The PDK used here is ASAP7 with modified .lib files: the timing, capacitance and power values were changed, while the .lef, .gds and wire RC files are unchanged. All results below are for the modified .lib, and differ from what the original PDK gives.

## src/rtl/instruction_cache_pkg.sv

```systemverilog
// Shared geometry, FSM state encoding and the block word selector
// for the direct-mapped instruction cache.
package instruction_cache_pkg;
  localparam int INDEX_BITS    = 3;
  localparam int TAG_BITS      = 25;
  localparam int OFFSET_BITS   = 2;
  localparam int LINES         = 8;
  localparam int BLOCK_BITS    = 128;
  localparam int BLK_ADDR_BITS = TAG_BITS + INDEX_BITS;

  typedef enum logic [1:0] {
    ST_IDLE     = 2'd0,
    ST_MEM_READ = 2'd1,
    ST_UPDATE   = 2'd2
  } state_t;

  function automatic logic [31:0] sel_word(input logic [BLOCK_BITS-1:0] blk,
                                           input logic [OFFSET_BITS-1:0] off);
    return blk[32*off +: 32];
  endfunction
endpackage

```

## src/rtl/instruction_cache_if.sv

```systemverilog
// CPU fetch port and instruction-memory refill port of the cache.
interface instruction_cache_if;
  import instruction_cache_pkg::*;

  logic                     read_enable;
  logic [31:0]              address;
  logic [31:0]              instruction;
  logic                     busywait;
  logic                     mem_read_enable;
  logic [BLK_ADDR_BITS-1:0] mem_address;
  logic [BLOCK_BITS-1:0]    mem_read_data;
  logic                     mem_busywait;

  modport master (
    output read_enable, address, mem_read_data, mem_busywait,
    input  instruction, busywait, mem_read_enable, mem_address
  );

  modport slave (
    input  read_enable, address, mem_read_data, mem_busywait,
    output instruction, busywait, mem_read_enable, mem_address
  );
endinterface

```

## src/rtl/instruction_cache_fsm.sv

```systemverilog
// Refill sequencer: IDLE -> MEM_READ (wait for memory) -> UPDATE -> IDLE.
module icache_fsm
  import instruction_cache_pkg::*;
(
  input  logic   i_clk,
  input  logic   i_rst_n,
  input  logic   i_read_enable,
  input  logic   i_hit,
  input  logic   i_mem_busywait,
  output state_t o_state,
  output logic   o_busywait,
  output logic   o_mem_read_enable,
  output logic   o_latch,
  output logic   o_fill
);
  state_t r_state;
  state_t w_next;

  always_ff @(posedge i_clk or negedge i_rst_n) begin
    if (!i_rst_n) r_state <= ST_IDLE;
    else          r_state <= w_next;
  end

  always_comb begin
    w_next            = r_state;
    o_busywait        = 1'b0;
    o_mem_read_enable = 1'b0;
    o_latch           = 1'b0;
    o_fill            = 1'b0;
    case (r_state)
      ST_IDLE: begin
        if (i_read_enable && !i_hit) begin
          o_busywait = 1'b1;
          o_latch    = 1'b1;
          w_next     = ST_MEM_READ;
        end
      end
      ST_MEM_READ: begin
        o_busywait        = 1'b1;
        o_mem_read_enable = 1'b1;
        if (!i_mem_busywait) begin
          o_fill = 1'b1;
          w_next = ST_UPDATE;
        end
      end
      ST_UPDATE: begin
        o_busywait = 1'b1;
        w_next     = ST_IDLE;
      end
      default: w_next = ST_IDLE;
    endcase
  end

  assign o_state = r_state;
endmodule

```

## src/rtl/instruction_cache.sv

```systemverilog
// Direct-mapped, read-only instruction cache: 8 lines of 4 words, single
// outstanding block refill; only the valid bits are reset.
module instruction_cache
  import instruction_cache_pkg::*;
(
  input  logic                i_clk,
  input  logic                i_rst_n,
  instruction_cache_if.slave  io_bus
);
  logic [LINES-1:0]      r_valid;
  logic [TAG_BITS-1:0]   r_tag  [LINES];
  logic [BLOCK_BITS-1:0] r_data [LINES];
  logic [BLK_ADDR_BITS-1:0] r_blk_addr;
  logic [31:0]           r_instr;

  logic [TAG_BITS-1:0]    w_tag;
  logic [INDEX_BITS-1:0]  w_index;
  logic [OFFSET_BITS-1:0] w_offset;
  logic [INDEX_BITS-1:0]  w_fill_index;
  logic [TAG_BITS-1:0]    w_fill_tag;
  logic [31:0]            w_word;
  logic                   w_hit;
  logic                   w_latch;
  logic                   w_fill;
  state_t                 w_state;
  logic                   w_unused;

  assign w_tag        = io_bus.address[31:7];
  assign w_index      = io_bus.address[6:4];
  assign w_offset     = io_bus.address[3:2];
  assign w_unused     = ^io_bus.address[1:0];
  assign w_fill_index = r_blk_addr[INDEX_BITS-1:0];
  assign w_fill_tag   = r_blk_addr[BLK_ADDR_BITS-1:INDEX_BITS];

  // Hits are only honoured in IDLE so a stale line can never answer mid-refill.
  assign w_hit  = io_bus.read_enable && (w_state == ST_IDLE) &&
                  r_valid[w_index] && (r_tag[w_index] == w_tag);
  assign w_word = sel_word(r_data[w_index], w_offset);

  icache_fsm u_fsm (
    .i_clk             (i_clk),
    .i_rst_n           (i_rst_n),
    .i_read_enable     (io_bus.read_enable),
    .i_hit             (w_hit),
    .i_mem_busywait    (io_bus.mem_busywait),
    .o_state           (w_state),
    .o_busywait        (io_bus.busywait),
    .o_mem_read_enable (io_bus.mem_read_enable),
    .o_latch           (w_latch),
    .o_fill            (w_fill)
  );

  always_ff @(posedge i_clk or negedge i_rst_n) begin
    if (!i_rst_n) begin
      r_valid    <= '0;
      r_blk_addr <= '0;
      r_instr    <= '0;
    end else begin
      if (w_latch) r_blk_addr <= io_bus.address[31:4];
      if (w_fill)  r_valid[w_fill_index] <= 1'b1;
      if (w_hit)   r_instr <= w_word;
    end
  end

  always_ff @(posedge i_clk) begin
    if (w_fill) begin
      r_tag[w_fill_index]  <= w_fill_tag;
      r_data[w_fill_index] <= io_bus.mem_read_data;
    end
  end

  assign io_bus.instruction = w_hit ? w_word : r_instr;
  assign io_bus.mem_address = r_blk_addr;
endmodule

```

## src/flat_wrapper.sv

```systemverilog
// flat-port wrapper written by rule: the top's interface ports become plain ports
module instruction_cache_flat import instruction_cache_pkg::*;
  (i_clk, i_rst_n, io_bus_read_enable, io_bus_address, io_bus_mem_read_data, io_bus_mem_busywait, io_bus_instruction, io_bus_busywait, io_bus_mem_read_enable, io_bus_mem_address);
  instruction_cache_if io_bus_i ();
  input  logic i_clk;
  input  logic i_rst_n;
  input wire logic [$bits(io_bus_i.read_enable)-1:0] io_bus_read_enable;
  input wire logic [$bits(io_bus_i.address)-1:0] io_bus_address;
  input wire logic [$bits(io_bus_i.mem_read_data)-1:0] io_bus_mem_read_data;
  input wire logic [$bits(io_bus_i.mem_busywait)-1:0] io_bus_mem_busywait;
  output wire logic [$bits(io_bus_i.instruction)-1:0] io_bus_instruction;
  output wire logic [$bits(io_bus_i.busywait)-1:0] io_bus_busywait;
  output wire logic [$bits(io_bus_i.mem_read_enable)-1:0] io_bus_mem_read_enable;
  output wire logic [$bits(io_bus_i.mem_address)-1:0] io_bus_mem_address;
  assign io_bus_i.read_enable = io_bus_read_enable;
  assign io_bus_i.address = io_bus_address;
  assign io_bus_i.mem_read_data = io_bus_mem_read_data;
  assign io_bus_i.mem_busywait = io_bus_mem_busywait;
  assign io_bus_instruction = io_bus_i.instruction;
  assign io_bus_busywait = io_bus_i.busywait;
  assign io_bus_mem_read_enable = io_bus_i.mem_read_enable;
  assign io_bus_mem_address = io_bus_i.mem_address;
  instruction_cache u_core (.i_clk(i_clk), .i_rst_n(i_rst_n), .io_bus(io_bus_i));
endmodule
```

## config.mk

```make
export PLATFORM = asap7
export DESIGN_NAME = instruction_cache_flat
export DESIGN_NICKNAME = d
export VERILOG_FILES = /design/src/rtl/instruction_cache_pkg.sv /design/src/rtl/instruction_cache_if.sv /design/src/rtl/instruction_cache_fsm.sv /design/src/rtl/instruction_cache.sv /design/src/flat_wrapper.sv
export SDC_FILE = /design/constraint.sdc
export NUM_CORES = 1
export LEC_CHECK = 0
export ABC_AREA = 1
export ABC_CLOCK_PERIOD_IN_PS = 580
export BUFFER_PORTS_ARGS = -buffer_cell BUFx2_ASAP7_75t_R
export CORE_ASPECT_RATIO = 0.7
export CORE_MARGIN = 1
export CORE_UTILIZATION = 56
export CORNER = TC
export CTS_CLUSTER_SIZE = 12
export DETAILED_ROUTE_END_ITERATION = 12
export PLACE_DENSITY_LB_ADDON = 0.15
export SETUP_SLACK_MARGIN = 5.0
export SLEW_MARGIN = 20
export SYNTH_ARGS = -nofsm -noshare
export SYNTH_HDL_FRONTEND = slang
export SYNTH_SLANG_ARGS = --single-unit
export TC_NLDM_LIB_FILES = /design/modified/asap7sc7p5t_AO_RVT_TT_nldm_211120.lib /design/modified/asap7sc7p5t_INVBUF_RVT_TT_nldm_220122.lib /design/modified/asap7sc7p5t_OA_RVT_TT_nldm_211120.lib /design/modified/asap7sc7p5t_SIMPLE_RVT_TT_nldm_211120.lib /design/modified/asap7sc7p5t_SEQ_RVT_TT_nldm_220123.lib
```

## constraint.sdc

```tcl
# times in ps, capacitances in fF
create_clock -name i_clk -period 580 [get_ports i_clk]
set_input_delay 174 -clock i_clk [delete_from_list [all_inputs] [get_ports i_clk]]
set_output_delay 174 -clock i_clk [all_outputs]
set_load 2 [all_outputs]
```

## asap7_excerpts/config.mk

```make
# From asap7/config.mk (excerpt)
# A value set with ?= is a default, which the design's own settings replace.
export DONT_USE_CELLS          = *x1p*_ASAP7* *xp*_ASAP7*
export DONT_USE_CELLS          += SDF* ICG*
export IO_PLACER_H             ?= M4
export IO_PLACER_V             ?= M5
export MIN_ROUTING_LAYER       ?= M2
export MIN_CLK_ROUTING_LAYER   ?= M4
export MAX_ROUTING_LAYER       ?= M7
```

## asap7_excerpts/tech.lef

```lef
# From asap7/lef/asap7_tech_1x_201209.lef (excerpt)
LAYER M2
  TYPE ROUTING ;
  DIRECTION HORIZONTAL ;
  WIDTH 0.018 ;
  PITCH 0.045 0.036 ;
END M2
LAYER M3
  TYPE ROUTING ;
  DIRECTION VERTICAL ;
  PITCH 0.036 ;
  WIDTH 0.018 ;
END M3
LAYER M4
  TYPE ROUTING ;
  DIRECTION HORIZONTAL ;
  PITCH 0.048 ;
  WIDTH 0.024 ;
END M4
LAYER M5
  TYPE ROUTING ;
  DIRECTION VERTICAL ;
  PITCH 0.048 ;
  WIDTH 0.024 ;
END M5
LAYER M6
  TYPE ROUTING ;
  DIRECTION HORIZONTAL ;
  PITCH 0.064 ;
  WIDTH 0.032 ;
END M6
LAYER M7
  TYPE ROUTING ;
  DIRECTION VERTICAL ;
  PITCH 0.064 ;
  WIDTH 0.032 ;
  TYPE ROUTING ;
  DIRECTION VERTICAL ;
END M7
# From asap7/lef/asap7sc7p5t_28_R_1x_220121a.lef (excerpt)
SITE asap7sc7p5t
  CLASS CORE ;
  SIZE 0.054 BY 0.270 ;
END asap7sc7p5t
```

## asap7_excerpts/setRC.tcl

```tcl
# From asap7/setRC.tcl (excerpt)
# kohm/um and fF/um, for estimates until the routed wires are extracted.
set_layer_rc -layer M2 -resistance 4.62311E-02 -capacitance 1.84542E-01
set_layer_rc -layer M3 -resistance 3.63251E-02 -capacitance 1.53955E-01
set_layer_rc -layer M4 -resistance 2.03083E-02 -capacitance 1.89434E-01
set_layer_rc -layer M5 -resistance 1.93005E-02 -capacitance 1.71593E-01
set_layer_rc -layer M6 -resistance 1.18619E-02 -capacitance 1.76146E-01
set_layer_rc -layer M7 -resistance 1.25311E-02 -capacitance 1.47030E-01
set_wire_rc -signal -resistance 3.23151E-02 -capacitance 1.73323E-01
set_wire_rc -clock -resistance 5.13971E-02 -capacitance 1.44549E-01
```

## asap7_excerpts/modified/cells.lib

```liberty
/* Modified .lib (not the original ASAP7 values) */
/* Excerpt of the modified library that the flow read. Cells: for some kinds of gate, the type with
   the most instances after synthesis of the first run. It also covers part of the worst setup path
   after synthesis of the first run. Some of that path's arcs have their delay table, with only the
   index points near the path's slews and loads. Where several tables fit an arc's edges, the
   slowest sets its delay; tables that set no delay on this path are left out. The other tables are
   samples, cut to their first index points. All files have the units and conditions of the first.
   Everything else is left out. */
/* /design/modified/asap7sc7p5t_AO_RVT_TT_nldm_211120.lib (modified) */
library (asap7sc7p5t_AO_RVT_TT_nldm_211120) {
  delay_model : table_lookup;
  capacitive_load_unit (1,ff);
  leakage_power_unit : "1pW";
  time_unit : "1ps";
  voltage_unit : "1V";
  nom_voltage : 0.7;
  lu_table_template (delay_template_7x7_x1) {
    variable_1 : input_net_transition;
    variable_2 : total_output_net_capacitance;
  }
  power_lut_template (power_template_7x7_x1) {
    variable_1 : input_transition_time;
    variable_2 : total_output_net_capacitance;
  }
  cell (AO21x1_ASAP7_75t_R) {
    area : 0.08748;
    leakage_power () {
      value : 115.266;
    }
    pin (Y) {
      direction : output;
      function : "(A1 * A2) + (B)";
      internal_power () {
        related_pin : "B";
        when : "(!A1 * !A2)";
        rise_power (power_template_7x7_x1) {
          index_1 ("5, 10, 20");
          index_2 ("0.72, 1.44");
          values ( \
            "0.118254, 0.122997", \
            "0.113387, 0.117862", \
            "0.108618, 0.11239" \
          );
        }
      }
    }
    pin (A1) {
      direction : input;
      capacitance : 0.411459;
      rise_capacitance : 0.411459;
      fall_capacitance : 0.405134;
    }
    pin (A2) {
      direction : input;
      capacitance : 0.421815;
      rise_capacitance : 0.421815;
      fall_capacitance : 0.421511;
    }
    pin (B) {
      direction : input;
      capacitance : 0.422345;
      rise_capacitance : 0.417737;
      fall_capacitance : 0.422345;
    }
  }
  cell (AOI21x1_ASAP7_75t_R) {
    area : 0.11664;
    pin (Y) {
      direction : output;
      function : "(!A1 * !B) + (!A2 * !B)";
      timing () {
        related_pin : "A2";
        timing_sense : negative_unate;
        timing_type : combinational;
        cell_rise (delay_template_7x7_x1) {
          index_1 ("5, 10, 20, 40");
          index_2 ("0.72, 1.44");
          values ( \
            "10.4585, 13.3441", \
            "11.8572, 14.7785", \
            "14.3986, 17.5131", \
            "18.0299, 21.7832" \
          );
        }
      }
    }
    pin (A1) {
      direction : input;
      capacitance : 0.823265;
      rise_capacitance : 0.813134;
      fall_capacitance : 0.823265;
    }
    pin (A2) {
      direction : input;
      capacitance : 0.712834;
      rise_capacitance : 0.712834;
      fall_capacitance : 0.712224;
    }
    pin (B) {
      direction : input;
      capacitance : 0.839434;
      rise_capacitance : 0.839434;
      fall_capacitance : 0.837976;
    }
  }
}
/* /design/modified/asap7sc7p5t_INVBUF_RVT_TT_nldm_220122.lib (modified) */
library (asap7sc7p5t_INVBUF_RVT_TT_nldm_211120) {
  lu_table_template (delay_template_7x7_x1) {
    variable_1 : input_net_transition;
    variable_2 : total_output_net_capacitance;
  }
  cell (BUFx2_ASAP7_75t_R) {
    area : 0.0729;
    leakage_power () {
      value : 110.505;
    }
    pin (Y) {
      direction : output;
      function : "A";
    }
    pin (A) {
      direction : input;
      capacitance : 0.528936;
      rise_capacitance : 0.528936;
      fall_capacitance : 0.528888;
    }
  }
  cell (BUFx6f_ASAP7_75t_R) {
    area : 0.1458;
    pin (Y) {
      direction : output;
      function : "A";
      timing () {
        related_pin : "A";
        timing_sense : positive_unate;
        timing_type : combinational;
        cell_rise (delay_template_7x7_x1) {
          index_1 ("20, 40");
          index_2 ("5.76, 11.52");
          values ( \
            "21.4682, 25.5819", \
            "26.375, 30.5339" \
          );
        }
      }
    }
    pin (A) {
      direction : input;
      capacitance : 1.19084;
      rise_capacitance : 1.18967;
      fall_capacitance : 1.19084;
    }
  }
  cell (INVx1_ASAP7_75t_R) {
    area : 0.04374;
    leakage_power () {
      value : 61.9021;
    }
    pin (Y) {
      direction : output;
      function : "!A";
    }
    pin (A) {
      direction : input;
      capacitance : 0.632327;
      rise_capacitance : 0.632327;
      fall_capacitance : 0.63204;
    }
  }
  cell (INVx3_ASAP7_75t_R) {
    area : 0.0729;
    pin (Y) {
      direction : output;
      function : "!A";
      timing () {
        related_pin : "A";
        timing_sense : negative_unate;
        timing_type : combinational;
        cell_fall (delay_template_7x7_x1) {
          index_1 ("20, 40, 80");
          index_2 ("2.88, 5.76");
          values ( \
            "15.7126, 21.4075", \
            "20.7666, 28.5858", \
            "27.3485, 38.2252" \
          );
        }
      }
    }
    pin (A) {
      direction : input;
      capacitance : 1.8022;
      rise_capacitance : 1.80105;
      fall_capacitance : 1.8022;
    }
  }
}
/* /design/modified/asap7sc7p5t_OA_RVT_TT_nldm_211120.lib (modified) */
library (asap7sc7p5t_OA_RVT_TT_nldm_211120) {
  lu_table_template (delay_template_7x7_x1) {
    variable_1 : input_net_transition;
    variable_2 : total_output_net_capacitance;
  }
  cell (OA21x2_ASAP7_75t_R) {
    area : 0.10206;
    leakage_power () {
      value : 131.588;
    }
    pin (Y) {
      direction : output;
      function : "(A1 * B) + (A2 * B)";
      timing () {
        related_pin : "A1";
        timing_sense : positive_unate;
        timing_type : combinational;
        cell_rise (delay_template_7x7_x1) {
          index_1 ("5, 10, 20");
          index_2 ("1.44, 2.88");
          values ( \
            "25.2419, 29.6552", \
            "27.0619, 31.4723", \
            "31.0234, 35.3668" \
          );
        }
      }
    }
    pin (A1) {
      direction : input;
      capacitance : 0.443747;
      rise_capacitance : 0.437716;
      fall_capacitance : 0.443747;
    }
    pin (A2) {
      direction : input;
      capacitance : 0.467913;
      rise_capacitance : 0.467139;
      fall_capacitance : 0.467913;
    }
    pin (B) {
      direction : input;
      capacitance : 0.458123;
      rise_capacitance : 0.458123;
      fall_capacitance : 0.452089;
    }
  }
}
/* /design/modified/asap7sc7p5t_SIMPLE_RVT_TT_nldm_211120.lib (modified) */
library (asap7sc7p5t_SIMPLE_RVT_TT_nldm_211120) {
  lu_table_template (delay_template_7x7_x1) {
    variable_1 : input_net_transition;
    variable_2 : total_output_net_capacitance;
  }
  power_lut_template (power_template_7x7_x1) {
    variable_1 : input_transition_time;
    variable_2 : total_output_net_capacitance;
  }
  cell (AND3x1_ASAP7_75t_R) {
    area : 0.08748;
    leakage_power () {
      value : 60.456;
    }
    pin (Y) {
      direction : output;
      function : "(A * B * C)";
      timing () {
        related_pin : "A";
        timing_sense : positive_unate;
        timing_type : combinational;
        cell_rise (delay_template_7x7_x1) {
          index_1 ("5, 10");
          index_2 ("0.72, 1.44");
          values ( \
            "21.0271, 24.6582", \
            "22.271, 25.9476" \
          );
        }
      }
    }
    pin (A) {
      direction : input;
      capacitance : 0.471804;
      rise_capacitance : 0.471282;
      fall_capacitance : 0.471804;
    }
    pin (B) {
      direction : input;
      capacitance : 0.442412;
      rise_capacitance : 0.442412;
      fall_capacitance : 0.432881;
    }
    pin (C) {
      direction : input;
      capacitance : 0.441832;
      rise_capacitance : 0.441832;
      fall_capacitance : 0.431422;
    }
  }
  cell (NAND2x1_ASAP7_75t_R) {
    area : 0.08748;
    leakage_power () {
      value : 62.0401;
    }
    pin (Y) {
      direction : output;
      function : "(!A) + (!B)";
      internal_power () {
        related_pin : "B";
        rise_power (power_template_7x7_x1) {
          index_1 ("5, 10, 20");
          index_2 ("0.72, 1.44");
          values ( \
            "0.191956, 0.199592", \
            "0.184404, 0.190387", \
            "0.176934, 0.181486" \
          );
        }
      }
    }
    pin (A) {
      direction : input;
      capacitance : 0.891165;
      rise_capacitance : 0.891165;
      fall_capacitance : 0.858574;
    }
    pin (B) {
      direction : input;
      capacitance : 0.891298;
      rise_capacitance : 0.889959;
      fall_capacitance : 0.891298;
    }
  }
  cell (NAND3x1_ASAP7_75t_R) {
    area : 0.16038;
    pin (Y) {
      direction : output;
      function : "(!A) + (!B) + (!C)";
      timing () {
        related_pin : "C";
        timing_sense : negative_unate;
        timing_type : combinational;
        cell_rise (delay_template_7x7_x1) {
          index_1 ("10, 20");
          index_2 ("0.72, 1.44, 2.88");
          values ( \
            "12.4688, 14.8835, 19.4989", \
            "15.3513, 17.6586, 22.3312" \
          );
        }
      }
    }
    pin (A) {
      direction : input;
      capacitance : 1.16422;
      rise_capacitance : 1.16324;
      fall_capacitance : 1.16422;
    }
    pin (B) {
      direction : input;
      capacitance : 1.1343;
      rise_capacitance : 1.1343;
      fall_capacitance : 1.08645;
    }
    pin (C) {
      direction : input;
      capacitance : 1.0872;
      rise_capacitance : 1.0872;
      fall_capacitance : 1.03484;
    }
  }
  cell (NOR2x1_ASAP7_75t_R) {
    area : 0.08748;
    leakage_power () {
      value : 58.2646;
    }
    pin (Y) {
      direction : output;
      function : "(!A * !B)";
      timing () {
        related_pin : "B";
        timing_sense : negative_unate;
        timing_type : combinational;
        cell_fall (delay_template_7x7_x1) {
          index_1 ("10, 20, 40");
          index_2 ("0.72, 1.44");
          values ( \
            "10.1482, 12.9267", \
            "13.084, 16.6142", \
            "17.1117, 21.9233" \
          );
        }
      }
    }
    pin (A) {
      direction : input;
      capacitance : 0.841142;
      rise_capacitance : 0.809544;
      fall_capacitance : 0.841142;
    }
    pin (B) {
      direction : input;
      capacitance : 0.854431;
      rise_capacitance : 0.854431;
      fall_capacitance : 0.852356;
    }
  }
  cell (OR3x1_ASAP7_75t_R) {
    area : 0.08748;
    leakage_power () {
      value : 81.0049;
    }
    pin (Y) {
      direction : output;
      function : "(A) + (B) + (C)";
      timing () {
        related_pin : "A";
        timing_sense : positive_unate;
        timing_type : combinational;
        cell_rise (delay_template_7x7_x1) {
          index_1 ("5, 10, 20");
          index_2 ("0.72, 1.44");
          values ( \
            "11.5751, 14.2375", \
            "13.0329, 15.6904", \
            "15.5342, 18.1981" \
          );
        }
      }
    }
    pin (A) {
      direction : input;
      capacitance : 0.408141;
      rise_capacitance : 0.408141;
      fall_capacitance : 0.406694;
    }
    pin (B) {
      direction : input;
      capacitance : 0.381613;
      rise_capacitance : 0.373803;
      fall_capacitance : 0.381613;
    }
    pin (C) {
      direction : input;
      capacitance : 0.38181;
      rise_capacitance : 0.373271;
      fall_capacitance : 0.38181;
    }
  }
  cell (TIEHIx1_ASAP7_75t_R) {
    area : 0.04374;
    leakage_power () {
      value : 1.04343;
    }
    pin (H) {
      direction : output;
      function : "1";
    }
  }
  cell (XNOR2x2_ASAP7_75t_R) {
    area : 0.16038;
    pin (Y) {
      direction : output;
      function : "(A * B) + (!A * !B)";
      timing () {
        related_pin : "B";
        timing_sense : negative_unate;
        timing_type : combinational;
        when : "!A";
        cell_fall (delay_template_7x7_x1) {
          index_1 ("5, 10, 20, 40");
          index_2 ("1.44, 2.88, 5.76");
          values ( \
            "27.3036, 30.227, 34.9801", \
            "28.4905, 31.3869, 36.1442", \
            "30.5906, 33.5064, 38.2574", \
            "33.7294, 36.6414, 41.3886" \
          );
        }
      }
    }
    pin (A) {
      direction : input;
      capacitance : 0.904569;
      rise_capacitance : 0.900605;
      fall_capacitance : 0.904569;
    }
    pin (B) {
      direction : input;
      capacitance : 0.874524;
      rise_capacitance : 0.874524;
      fall_capacitance : 0.777266;
    }
  }
  cell (XOR2x2_ASAP7_75t_R) {
    area : 0.16038;
    leakage_power () {
      value : 241.688;
    }
    pin (Y) {
      direction : output;
      function : "(A * !B) + (!A * B)";
    }
    pin (A) {
      direction : input;
      capacitance : 0.856378;
      rise_capacitance : 0.780407;
      fall_capacitance : 0.856378;
    }
    pin (B) {
      direction : input;
      capacitance : 0.903989;
      rise_capacitance : 0.903989;
      fall_capacitance : 0.896833;
    }
  }
}
/* /design/modified/asap7sc7p5t_SEQ_RVT_TT_nldm_220123.lib (modified) */
library (asap7sc7p5t_SEQ_RVT_TT_nldm_220123) {
  lu_table_template (delay_template_7x7) {
    variable_1 : input_net_transition;
    variable_2 : total_output_net_capacitance;
  }
  power_lut_template (passive_power_template_7x1) {
    variable_1 : input_transition_time;
  }
  cell (DFFHQNx1_ASAP7_75t_R) {
    area : 0.2916;
    leakage_power () {
      value : 186.087;
    }
    pin (QN) {
      direction : output;
      function : "IQN";
      timing () {
        related_pin : "CLK";
        timing_sense : non_unate;
        timing_type : rising_edge;
        cell_rise (delay_template_7x7) {
          index_1 ("5, 10, 20");
          index_2 ("0.72, 1.44");
          values ( \
            "51.5742, 56.9344", \
            "53.4724, 58.8387", \
            "57.0566, 62.4243" \
          );
        }
      }
    }
    pin (CLK) {
      direction : input;
      capacitance : 0.332315;
      rise_capacitance : 0.332127;
      fall_capacitance : 0.332315;
      internal_power () {
        when : "(!D * !QN)";
        fall_power (passive_power_template_7x1) {
          index_1 ("5, 10, 20");
          values ( \
            "0.958308, 0.952576, 0.942725" \
          );
        }
      }
    }
    pin (D) {
      direction : input;
      capacitance : 0.391175;
      rise_capacitance : 0.391175;
      fall_capacitance : 0.388994;
    }
    ff (IQN,IQNN) {
      clocked_on : "CLK";
      next_state : "!D";
    }
  }
}
```

# results with the modified .lib
### Yosys cells after proc, flatten, opt, wreduce, memory -nomap -nowiden

Memory sizes are Yosys's and may differ from the RTL's.
Index checks and enable logic that the tools add are counted.

| storage, ports and cells | value |
|---|---|
| register bits | 70 |
| bits in latches | 0 |
| bits in writable memories | 1224 |
| bits in read-only memories | 0 |
| input bits | 164 |
| logic and storage cells | 41 |
| memories kept | 2 |

Memory list:

| name | words | width | read ports | clocked after Yosys merged registers in | write ports | line | RTL |
|---|---|---|---|---|---|---|---|
| u_core.r_data | 8 | 128 | 1 | 0 | 1 | instruction_cache.sv:12 | `logic [BLOCK_BITS-1:0] r_data [LINES];` |
| u_core.r_tag | 8 | 25 | 1 | 0 | 1 | instruction_cache.sv:11 | `logic [TAG_BITS-1:0] r_tag [LINES];` |

| operators by class | value |
|---|---|
| add/subtract/negate cells | 0 |
| multiply operators | 0 |
| divide/modulo/power cells | 0 |
| $lt $le $gt $ge | 3 |
| equal/unequal tests | 5 |
| shift operators | 1 |
| multiplexer cells | 16 |
| bitwise logic cells | 1 |
| reduce and logical (&&, ||, !) cells | 9 |

Operators with widths:

| kind | count |
|---|---|
| $shiftx A128 B8 Y32 | 1 |
| $mux W32 | 1 |
| $eq A25 B25 Y1 | 1 |
| $mux W1 | 9 |
| $lt A3 B4 Y1 const B | 2 |
| $or A8 B8 Y8 | 1 |
| $logic_and A1 B1 Y1 | 5 |
| $mux W2 | 2 |
| $ne A2 B2 Y1 const B | 2 |
| $pmux W2 S2 | 1 |
| $bmux W1 S3 | 1 |
| $demux W1 S3 | 1 |
| $ge A3 B1 Y1 const B | 1 |
| $eq A2 B1 Y1 const B | 1 |
| $eq A2 B2 Y1 const B | 1 |
| $logic_not A2 Y1 | 1 |
| $pmux W1 S2 | 1 |
| $reduce_and A2 Y1 | 1 |
| $reduce_or A2 Y1 | 1 |
| $logic_not A1 Y1 | 1 |

### Logic depth before layout (Yosys ltp)

Gate-level depths: netlist of the first run.

| depth | value |
|---|---|
| depth after elaboration | 8 |
| depth in mapped cells | 19 |
| depth with buffers taken out | 15 |

### Cells and area by module

From an unflattened synthesis of the first run, not the netlist that was laid out.

| unflattened totals | value |
|---|---|
| cell total of the unflattened synthesis | 7146 |
| area, all modules | 927.900 µm² |

Modules (own cells, without submodules):

| module | instances | cells each | area each (µm²) | sequential area each (µm²) |
|---|---|---|---|---|
| instruction_cache | 1 | 7126 | 925.247 | 382.696 |
| icache_fsm | 1 | 20 | 2.654 | 0.758 |

### Worst setup path after synthesis of the first run

OpenSTA, ideal clock, no wires.

| path | value |
|---|---|
| path kind | in2out |
| start point | input io_bus_address[5] |
| end point | output io_bus_instruction[0] |
| arrival time | 443.8 ps |
| data required time | 406.0 ps |
| setup slack | -37.8 ps |
| cell stages on the path | 16 |
| path buffers | 3 |
| cell sequence | BUFx6f INVx5 BUFx3 AOI21x1 AOI21x1 NAND2x1 NAND2x1 XNOR2x2 NAND2x1 NOR2x1 NAND3x1 INVx3 NAND2x2 BUFx6f NAND2x1 NAND2x1 |

| on the way | value |
|---|---|
| word-level cells in the longest chain between the ends | 5 |

Ends and longest elaborated chain:

| what | line | RTL |
|---|---|---|
| start, declared | flat_wrapper.sv:8 | `input wire logic [$bits(io_bus_i.address)-1:0] io_bus_address;` |
| branches (longest 4 deep; another with $mem_v2 Z8 W128) | n/a |  |
| $mux W32 * | instruction_cache.sv:72 | `assign io_bus.instruction = w_hit ? w_word : r_instr;` |
| end, declared | flat_wrapper.sv:11 | `output wire logic [$bits(io_bus_i.instruction)-1:0] io_bus_instruction;` |

Mark *: on every way between the ends. The select of a mux whose other input is x is not followed.

### Worst setup path after layout of the first run

| path | value |
|---|---|
| start point | input io_bus_address[5] |
| end point | output io_bus_instruction[25] |

The elaborated chain is that of the path after synthesis.

### Use of the excerpt's cells after synthesis of the first run

Cells by type:

| cell type | count | area of all instances (µm²) |
|---|---|---|
| NAND2x1 | 1349 | 118.011 |
| DFFHQNx1 | 1224 | 356.918 |
| AO21x1 | 1217 | 106.463 |
| OA21x2 | 967 | 98.692 |
| BUFx2 | 770 | 56.133 |
| NOR2x1 | 347 | 30.356 |
| AOI21x1 | 318 | 37.092 |
| NAND3x1 | 249 | 39.935 |
| INVx1 | 99 | 4.330 |
| OR3x1 | 66 | 5.774 |
| AND3x1 | 65 | 5.686 |
| XOR2x2 | 15 | 2.406 |
| BUFx6f | 9 | 1.312 |
| XNOR2x2 | 3 | 0.481 |
| INVx3 | 2 | 0.146 |
| TIEHIx1 | 1 | 0.044 |
| types not in the excerpt (15) | 255 | 45.883 |
| total | 6956 | 909.661 |

### Worst setup path after synthesis of the first run, arc by arc

OpenSTA, ideal clock, no wires.

| start of the path | value |
|---|---|
| path kind | in2out |
| arrival at the input port | 174.0 ps |

Arc by arc:

| cell type | pins | edge in and out | input transition (ps) | output load (fF) | cell delay (ps) |
|---|---|---|---|---|---|
| BUFx6f | A->Y | fall->fall | 0.0 | 7.33 | 16.8 |
| INVx5 | A->Y | fall->rise | 12.6 | 6.68 | 17.1 |
| BUFx3 | A->Y | rise->rise | 21.6 | 8.55 | 30.2 |
| AOI21x1 | A2->Y | rise->fall | 28.2 | 0.71 | 12.4 |
| AOI21x1 | A2->Y | fall->rise | 14.6 | 0.89 | 13.7 |
| NAND2x1 | B->Y | rise->fall | 20.5 | 0.86 | 8.5 |
| NAND2x1 | A->Y | fall->rise | 9.6 | 0.87 | 9.8 |
| XNOR2x2 | B->Y | rise->fall | 11.5 | 1.78 | 29.5 |
| NAND2x1 | B->Y | fall->rise | 10.5 | 0.85 | 8.5 |
| NOR2x1 | B->Y | rise->fall | 11.5 | 1.03 | 11.8 |
| NAND3x1 | C->Y | fall->rise | 14.6 | 2.69 | 20.2 |
| INVx3 | A->Y | rise->fall | 28.6 | 5.71 | 24.4 |
| NAND2x2 | A->Y | fall->rise | 27.6 | 5.35 | 20.7 |
| BUFx6f | A->Y | rise->rise | 25.9 | 8.90 | 25.2 |
| NAND2x1 | B->Y | rise->fall | 17.1 | 0.89 | 8.0 |
| NAND2x1 | B->Y | fall->rise | 9.1 | 2.39 | 13.1 |

| at the end point | value |
|---|---|
| arrival time | 443.8 ps |
| data required time | 406.0 ps |
| setup slack | -37.8 ps |

# results with the modified .lib
==> run summary, run 1 <==
The post-synthesis cell count is 6956. The die extent in x came out at 50.2 um. The violation count after the first detailed-routing iteration came out at 1285. The number of register bits inferred by synthesis came out at 1294. The residual DRC count is 0. The proportion of register bits with asynchronous set or reset after synthesis is 5.41%. The number of hold violations in the final report is 0. Setup repair after global routing could not meet its margin everywhere. The final reports fail on negative setup slack. The most instantiated flip-flop cell in the synthesis netlist is DFFHQNx1. Along the worst path, the maximum fanout reaches 13.

The slew at the pin closest to its max-slew limit came out at 216 ps. The total leakage power came out at 672 nW. The area taken by multi-input logic gates is 456 um2.

For this design the total switching power over the nets is 2.80 mW. For this run, the detailed router's first-pass iteration total came to 4. The cell at the slowest stage of the critical path is AOI21x1. The critical path required time came out at 406 ps.

The overall fraction of global-route tracks in use is 13.4%. The post-synthesis to final-layout area growth is 7.57%. The run finished, with violations left.

For this run, the number of Yosys warnings is 1. The number of antenna repair diodes came out at 0. The utilization of the core after routing came out at 60.7%. The fraction of final layout cells sized beyond drive strength 1 is 25.6%. The maximum number of pins on one net before global-route repair is 103.

The power per unit of standard cell area came out at 16800 nW/um2. The total power is 16.5 mW. Yosys attributes the largest share of cell area to DFFHQNx1 (39%), NAND2x1 (13%), AO21x1 (12%). The cell occurring most often along the worst timing path is NAND3x1. The portion of total power attributed to combinational logic is 22.8%. The worst relative slew slack is 32.5%. The final number of setup-violating endpoints is 33. The number of rows created at floorplan is 124.

The initial core utilization is 56.5%. The signal on the critical path passes through BUFx16f, CKINVDCx20, BUFx12f, NAND2x1, NAND3x1, NAND3x1, AOI21x1, NOR2x1, NAND2x1, NOR2x1, NAND3x1, INVx3, BUFx6f, BUFx12f, NAND3x1, NAND2x1, BUFx3. The final count of pins violating max slew is 0.

Counting instances in the post-synthesis netlist gives the leading cell types as NAND2x1 (1349), DFFHQNx1 (1224), AO21x1 (1217). The largest voltage drop on the vdd net is 0.00927 V. The CTS tree is built. The sequential share of the synthesized area is 42.2%. The clock insertion delay at the later pin of the skew report came out at 104 ps. The TritonCTS sink count came out at 1294. The critical setup path kind is primary input to primary output. The slack of the critical path came out at -118 ps. Once detailed placement completed, the half-perimeter wirelength came to 13000 um. The final routed wirelength across all metal layers came out at 20500 um. The average cell area after synthesis is 0.131 um2. The layout net count is 7043.

The routed via count came out at 59.7k. The worst setup path is captured at a primary output. The number of antenna-violating nets in the routed design is 0. The number of distinct standard cells referenced by the synthesized netlist is 31. Routability-driven placement finished with a final weighted congestion of 0.569. Clock skew on the completed layout was measured at 13.4 ps. 226 I/O pins were placed.

The cell-internal power came out at 13.7 mW. Data arrives at the worst endpoint at 524 ps. Dividing the detail-routed wire length by the instance count gives 2.85 um. The post-synthesis cell area is 910 um2. The final-layout fill cell count came out at 7977.

The number of buffers inserted for hold repair after clock tree synthesis is 0. The time the worst path needs with I/O delays and setup is 698 ps. The clock network power share came out at 25.4%.

Summing all flip-flop and latch instances after layout gives 383 um2. The total die area came out at 1790 um2. The stage delay of the slowest cell on the critical path came out at 26 ps. Buffers inserted during clock tree synthesis total 117. The longest clock path from root to sink contains 3 buffers.

The pre-CTS setup slack came out at -118 ps. The total congestion overflow came out at 0. The overall die height came out at 35.7 um. The worst hold path belongs to the class flip-flop to flip-flop. Net switching is 17.0% of the power.

The maximum achievable frequency is 1430 MHz. The share of the synthesized area in the top cell type came out at 39.2%. The first global-routing pass estimated 30500 um of wire. The number of H-tree levels came out at 3.

The clock root buffer master is BUFx16f. The critical path startpoint category is a primary input. The dominant cell type by area after synthesis is DFFHQNx1. The most common cell in the synthesized netlist is NAND2x1.

The part of the power in registers is 51.8%. The number of global-route vias before repair came out at 52.4k. Dividing the final minimum period by the clock period gives 120%. The core region is 1610 um2. The count of maximum capacitance violations came out at 0. During placement, the flow inserted port buffers numbering 223. After clock tree synthesis, the clock-pin slew on the worst setup and hold paths is 11 ps.

The detail-routed via count per cell came out at 8.28.
[sequential cells by signal, indices dropped and copies added, names as in the netlist]
register	flops
u_core.r_valid	8
u_core.io_bus.mem_address	28
u_core.r_data	1024
u_core.u_fsm.o_state	2
u_core.r_tag	200
u_core.r_instr	32
[final timing paths]
kind / startpoint / endpoint / slack [ps] / depth (start not counted)
min in group asynchronous: i_rst_n / u_core.io_bus.mem_address[7]$_DFFE_PN0P_ / 100 / 1
worst max-delay path: io_bus_address[5] / io_bus_instruction[25] / -118 / 17
worst min-delay path: u_core.r_valid[0]$_DFFE_PN0P_ / u_core.r_valid[0]$_DFFE_PN0P_ / 59 / 1
worst max register to register: u_core.u_fsm.o_state[1]$_DFFE_PN0P_ / u_core.r_data[1][44]$_DFFE_PP_ / 160 / 8
worst min register to register: u_core.r_valid[0]$_DFFE_PN0P_ / u_core.r_valid[0]$_DFFE_PN0P_ / 59 / 1
max in group asynchronous: i_rst_n / u_core.io_bus.mem_address[27]$_DFFE_PN0P_ / 360 / 2
[cell type report]
class	count	share of cell area [%]
clock inverter	8	0.317
timing repair inverter	2	0.0417
sequential	1294	39.2
tap	311	0.927
timing repair buffer	604	6.75
multi-input combinational	4686	46.6
inverter	104	0.580
clock buffer	133	5.24
tie	70	0.313
[cells by family after synthesis]
logic type             count (synthesis)  synth area share, %
AO/OA/AOI/OAI                       2574                 27.6
AND/OR/NAND/NOR                     2094                 22.2
flip-flops                          1294                 42.2
buffers and inverters                975                 7.80
XOR/XNOR                              18                0.317
other                                  1              0.00481
[critical path: cells and delay by family]
family | cells | cell delay (ps)
AOI/OAI and AO/OA | 1 | 26
buffers and inverters | 7 | 151
and+or+nand+nor | 9 | 139
[power groups by stage]
stage	Sequential [mW]	Clock, mW	Combinational (mW)
6_report	8.54	4.18	3.76
5_1_grt	8.61	4.28	3.92
4_1_cts	8.54	4.19	3.75
3_5_place_dp	8.66	0	3.70
3_3_place_gp	8.65	0	3.67
2_1_floorplan	8.58	0	3.88
[metal layers]
metal / up-vias / wire (um) / global-route usage [%] / part of all wire, %
M1: 22649 / - / - / -
M5: 0 / 751 / 3.02 / 3.7
M4: 396 / 1990 / 3.00 / 9.7
M6: 0 / 0 / 0 / 0
M3: 3174 / 9390 / 25.5 / 46
M2: 33490 / 8390 / 34.0 / 41
M7: - / 0 / 0 / 0
[cell usage in the layout, fill, tap and decap left out, drive strengths merged]
cell type	n
INV	106
NOR2	349
NAND3	249
CKINVDC	8
TIEHI	70
NAND2	1350
OR3	66
XOR2	15
AND3	65
DFFASRHQN	70
OR4	6
AOI21	318
OA21	967
OAI21	72
AO21	1217
AND2	5
OR2	4
DFFHQN	1224
BUF	737
XNOR2	3
[per-stage QoR]
| stage | TNS [ps] | hold slack, ps | std cells | area [um2] |
|---|---|---|---|---|
| after floorplan | -983 | 55.1 | 7025 | 914 |
| after global placement | -3671 | 58.9 | 7039 | 914 |
| after detailed placement | -3647 | 58.3 | 7039 | 914 |
| after CTS | -3091 | 58.4 | 7208 | 976 |
| after global routing | -3820 | 60.0 | 7212 | 979 |
| final | -3512 | 58.6 | 7212 | 979 |
[repair_timing]
item,4_1_cts,5_1_grt
pin swaps,37,34
gates cloned,9,3
resized for setup,98,30
endpoints found under the setup margin,33,33
setup buffers,20,4
No activity file was read; power rests on OpenSTA's default activity.
==> run 2, diff against run 1 <==
Settings changed: SLEW_MARGIN 20 to unset, SYNTH_HIERARCHICAL set to 1, SYNTH_MINIMUM_KEEP_SIZE set to 0.
# results with the modified .lib
==> run 2 against run 1 <==
The flow still finishes with violations (negative setup slack). Setup slack better by 18 ps. Sequential cell count stayed put. Final cell count is 4.0% higher. Clock skew is 0.96 ps higher. Critical path depth is 5 lower. Count of clock-buffer cells in the layout rose by 13. Utilization grew 0.34 points. Hold slack better by 0.46 ps. Sequential share of layout area decreased by 0.92 points. Total power rose by 4.6%. Wire length grew 2.1%. Cell area grew 2.4%.
==> run summary, run 2 <==
The setup skew after layout is 14.3 ps (+0.961 ps). The detail-routed via count per cell was 8.18 (-1.2%). Setup repair after global routing could not meet its margin everywhere. The largest driver fanout on the critical path was 28 (+15).

The most common library cell in the layout ignoring fill and taps is NAND2x1. The tree is rooted in a BUFx16f. The overall die height came out at 36.1 um (+0.94%). For hold timing, the worst endpoint is u_core/r_valid[0]$_DFFE_PN0P_. The total negative slack for setup checks came out at -3157 ps (+356 ps). The total die area came to 1830 um2 (+1.9%).

The maximum achievable frequency is 1470 MHz (+2.7%). The initial core utilization came out at 56.6% (+0.10 points). The fraction of final layout cells sized beyond drive strength 1 came to 26.4% (+0.83 points). The stage delay of the slowest cell on the critical path came out at 39 ps (+14 ps). The synthesis warning total came out at 34 (+33).

The share of the cycle needed by the critical path after routing is 117% (-3.1 points). The largest voltage drop on the vdd net is 0.00863 V (-6.9%). The number of H-tree levels was 3 (unchanged). In this run the most critical hold path is launched from u_core/r_valid[0]$_DFFE_PN0P_. Leaving out fill and tap cells, the most frequent cells in the layout are NAND2x1 (1560), DFFHQNx1 (1224), OA21x2 (1116). The iteration count of the initial detailed-routing pass is 5 (+1). The portion of total power attributed to combinational logic is 23.7% (+0.9 points). The power per unit of standard cell area was 17200 nW/um2 (+2.2%). The maximum number of pins on one net before global-route repair is 96 (-6.8%). The post-synthesis to final-layout area growth is 7.99%. The number of register bits inferred by synthesis came out at 1294 (unchanged). The source of the worst register-to-register timing path is u_core/u_fsm/o_state[0]$_DFFE_PN0P_. Walking the worst path, the cells encountered are BUFx12f, CKINVDCx16, BUFx10, BUFx3, AOI21x1, OR3x1, NAND3x1, AO21x1, NAND2x1, NAND3x1, NAND2x1, BUFx3. The total leakage power is 684 nW (+1.7%).

In this run the worst hold path is classified as flip-flop to flip-flop. The most used flip-flop cell after synthesis is DFFHQNx1. The routability congestion estimate is 0.568 (-0.23%).

In this run the critical register-to-register path is captured at u_core/io_bus.mem_address[25]$_DFFE_PN0P_. The number of rows created at floorplan was 125 (+0.81%). The routed via count is 61.4k (+2.8%). The critical setup path kind is primary input to primary output.

The time the worst path needs with I/O delays and setup is 680 ps (-18.2 ps). The pre-CTS setup slack is -113 ps (+4.74 ps). The share of the synthesized area in the top cell type is 38.5% (-0.77 points). The final routed wirelength across all metal layers came out at 20900 um (+2.1%). The final count of pins violating max slew is 0 (unchanged). The cell-internal power was 14.3 mW (+4.4%).

The number of antenna-violating nets in the routed design is 0 (unchanged). The total congestion overflow came to 0 (unchanged). The number of buffers and inverters on the critical path came out at 5 (-2).

The CTS tree is built. Summed over all instances, the cell type with the most area after synthesis is DFFHQNx1. The largest registers in the layout are u_core/r_data (1024), u_core/r_tag (200), u_core/r_instr (32). The number of hold violations in the final report came out at 0 (unchanged).

The part of the power in registers came out at 51.5% (-0.3 points). The slack of the critical path is -99.7 ps (+18.2 ps). The clock transition time at the flip-flop clock pins of the worst setup and hold paths is 11 ps (about the same). The average wire per cell in the routed design is 2.79 um (-1.8%). The worst relative slew slack came to 26.4% (-6.1 points). The arrival time reported for the critical path endpoint is 506 ps (-18 ps). The clock network power share came out at 24.8% (-0.6 points). The sequential share of the synthesized area is 41.3% (-0.83 points). The critical path startpoint category is a primary input. The clock insertion delay at the later pin of the skew report is 101 ps (-3 ps). The leading cell type by number of instances after synthesis is NAND2x1. The register-to-register setup slack is 73 ps (-88 ps).

The final reports fail on negative setup slack. The number of antenna repair diodes came to 0 (unchanged). The flip-flop count of the largest register, all copies and words added is 1024 (unchanged). The maximum buffer depth of the clock tree is 3 (unchanged).

The die extent in x came out at 50.7 um (+0.96%). Counting flops per register, the top entry is u_core/r_data. The final-layout fill cell count was 8128 (+1.9%). The core outline area came out at 1640 um2 (+1.8%). The cell at the slowest stage of the critical path is AO21x1. The switching power of the nets came out at 2.97 mW (+5.9%). The wire length of the first global-routing pass came out at 31300 um (+2.6%). The flow ran to the end, but the final reports show violations. The commonest cells after synthesis are NAND2x1 (1564), DFFHQNx1 (1224), OA21x2 (1116). The total half-perimeter wirelength after legalization and detailed placement came out at 13500 um (+4.2%). The critical path required time is 406 ps (about the same). The worst setup path is captured at a primary output.

The number of distinct standard cells referenced by the synthesized netlist came to 32 (+3.2%). The TritonCTS sink count came out at 1294 (unchanged). The number of primary I/O pins came out at 226 (unchanged).

The residual DRC count was 0 (unchanged). The post-synthesis cell area came to 928 um2 (+2.0%). The final number of setup-violating endpoints came out at 33 (unchanged). The switching power as a share of total power came out at 17.2% (+0.21 points).

The violation count after the first detailed-routing iteration is 1070 (-17%). The number of buffers inserted during clock tree synthesis is 117 (unchanged). The proportion of register bits with asynchronous set or reset after synthesis came out at 5.41% (unchanged). The number of cells traversed by the worst register-to-register path is 18 (+10).

The hold path depth came to 1 (unchanged). The number of buffer cells added on primary ports came out at 223 (unchanged). The count of maximum capacitance violations was 0 (unchanged).

In the post-synthesis netlist, the biggest area contributors are DFFHQNx1 (38%), NAND2x1 (15%), OA21x2 (12%). The cell family contributing the most delay on the critical path is buffers and inverters. The slew at the pin closest to its max-slew limit came out at 236 ps (+19.6 ps). The overall fraction of global-route tracks in use was 13.5% (+0.11 points). The post-synthesis cell count is 7146 (+2.7%). The number of global-route vias before repair was 54.0k (+3.1%). The layout net count is 7321 (+3.9%).

The average cell area after synthesis is 0.130 um2 (-0.71%).
[run 2: through the flow]
step / std cells / power (mW) / utilization [%] / cell area (um2) / hold slack (ps)
2_1_floorplan: 7214 / 12.9 / - / 935 / 56.6
3_3_place_gp: 7333 / 13.0 / 57.4 / 941 / 58.4
3_5_place_dp: 7333 / 13.0 / 57.4 / 941 / 58.3
4_1_cts: 7500 / 17.2 / 61.1 / 1000 / 58.8
5_1_grt: 7501 / 17.6 / 61.1 / 1000 / 59.9
6_report: 7501 / 17.2 / 61.1 / 1000 / 59.0
[run 2: logic make-up (layout without fill, tap and decap cells)]
| logic type | after synthesis | after routing | synth area share [%] |
|---|---|---|---|
| buffers and inverters | 1094 | 1068 | 7.71 |
| other | 2 | 70 | 0.00943 |
| DFF | 1294 | 1294 | 41.3 |
| and+or+nand+nor | 2362 | 2362 | 24.8 |
| AOI/OAI and AO/OA | 2379 | 2379 | 25.9 |
| xor gates and xnor gates | 15 | 15 | 0.259 |
[run 2: what timing repair did]
action,4_1_cts,5_1_grt
cloned,8,0
setup buffers,9,1
hold buffers,0,0
setup endpoints to repair,33,33
gates resized for setup,85,7
pin swaps,28,8
[run 2: worst max-delay path by stage]
stage	slack [ps]	startpoint	endpoint	cells after the start
3_5_place_dp	-113	io_bus_address[5]	io_bus_instruction[13]	15
4_1_cts	-91	io_bus_address[5]	io_bus_instruction[19]	17
2_1_floorplan	-13	io_bus_address[4]	io_bus_busywait	18
3_3_place_gp	-110	io_bus_address[5]	io_bus_instruction[13]	16
5_1_grt	-111	io_bus_address[5]	io_bus_instruction[3]	17
6_report	-100	io_bus_address[4]	io_bus_instruction[28]	12
[run 2: power by group through the flow]
stage,Sequential (mW),Clock [mW],Combinational (mW)
after floorplan,8.91,0,3.97
after global placement,8.99,0,4.00
after detailed placement,9.00,0,4.03
after CTS,8.88,4.28,4.07
after global routing,8.95,4.37,4.25
final,8.89,4.28,4.08
[run 2: worst reg2reg max path, stage by stage, from the launching register on]
cell and delay [ps]:
DFFASRHQNx1 89, INVx4 29, INVx1 16, AND3x1 24, NAND3x1 23, BUFx3 21
NOR2x1 12, NAND2x1 10, NOR2x1 18, NAND3x2 39, NOR2x2 36, BUFx3 25
BUFx3 16, NOR2x1 16, NAND2x2 12, INVx3 22, BUFx3 35, NOR2x1 23
AO21x1 26
[run 2: layout make-up]
type,count,area (um2),share of cell area (%)
multi-input cells,4756,474,47.3
repair buffers,583,62.2,6.20
clock buffers,146,53.7,5.36
tie cells,70,3.06,0.306
clock inverters,4,0.773,0.0771
repair inverters,2,0.306,0.0306
well taps,313,9.13,0.911
flip-flops and latches,1294,383,38.3
inverters,333,15.7,1.57
[run 2: routing by layer]
layer  global-route usage, %  vias up  routed length, um
M6                         0        0                  0
M3                      25.8     3177               9650
M2                      34.6    34546               8700
M4                      2.72      387               1900
M5                      2.91        2                696
M7                         0        -                  0
M1                         -    23243                  -
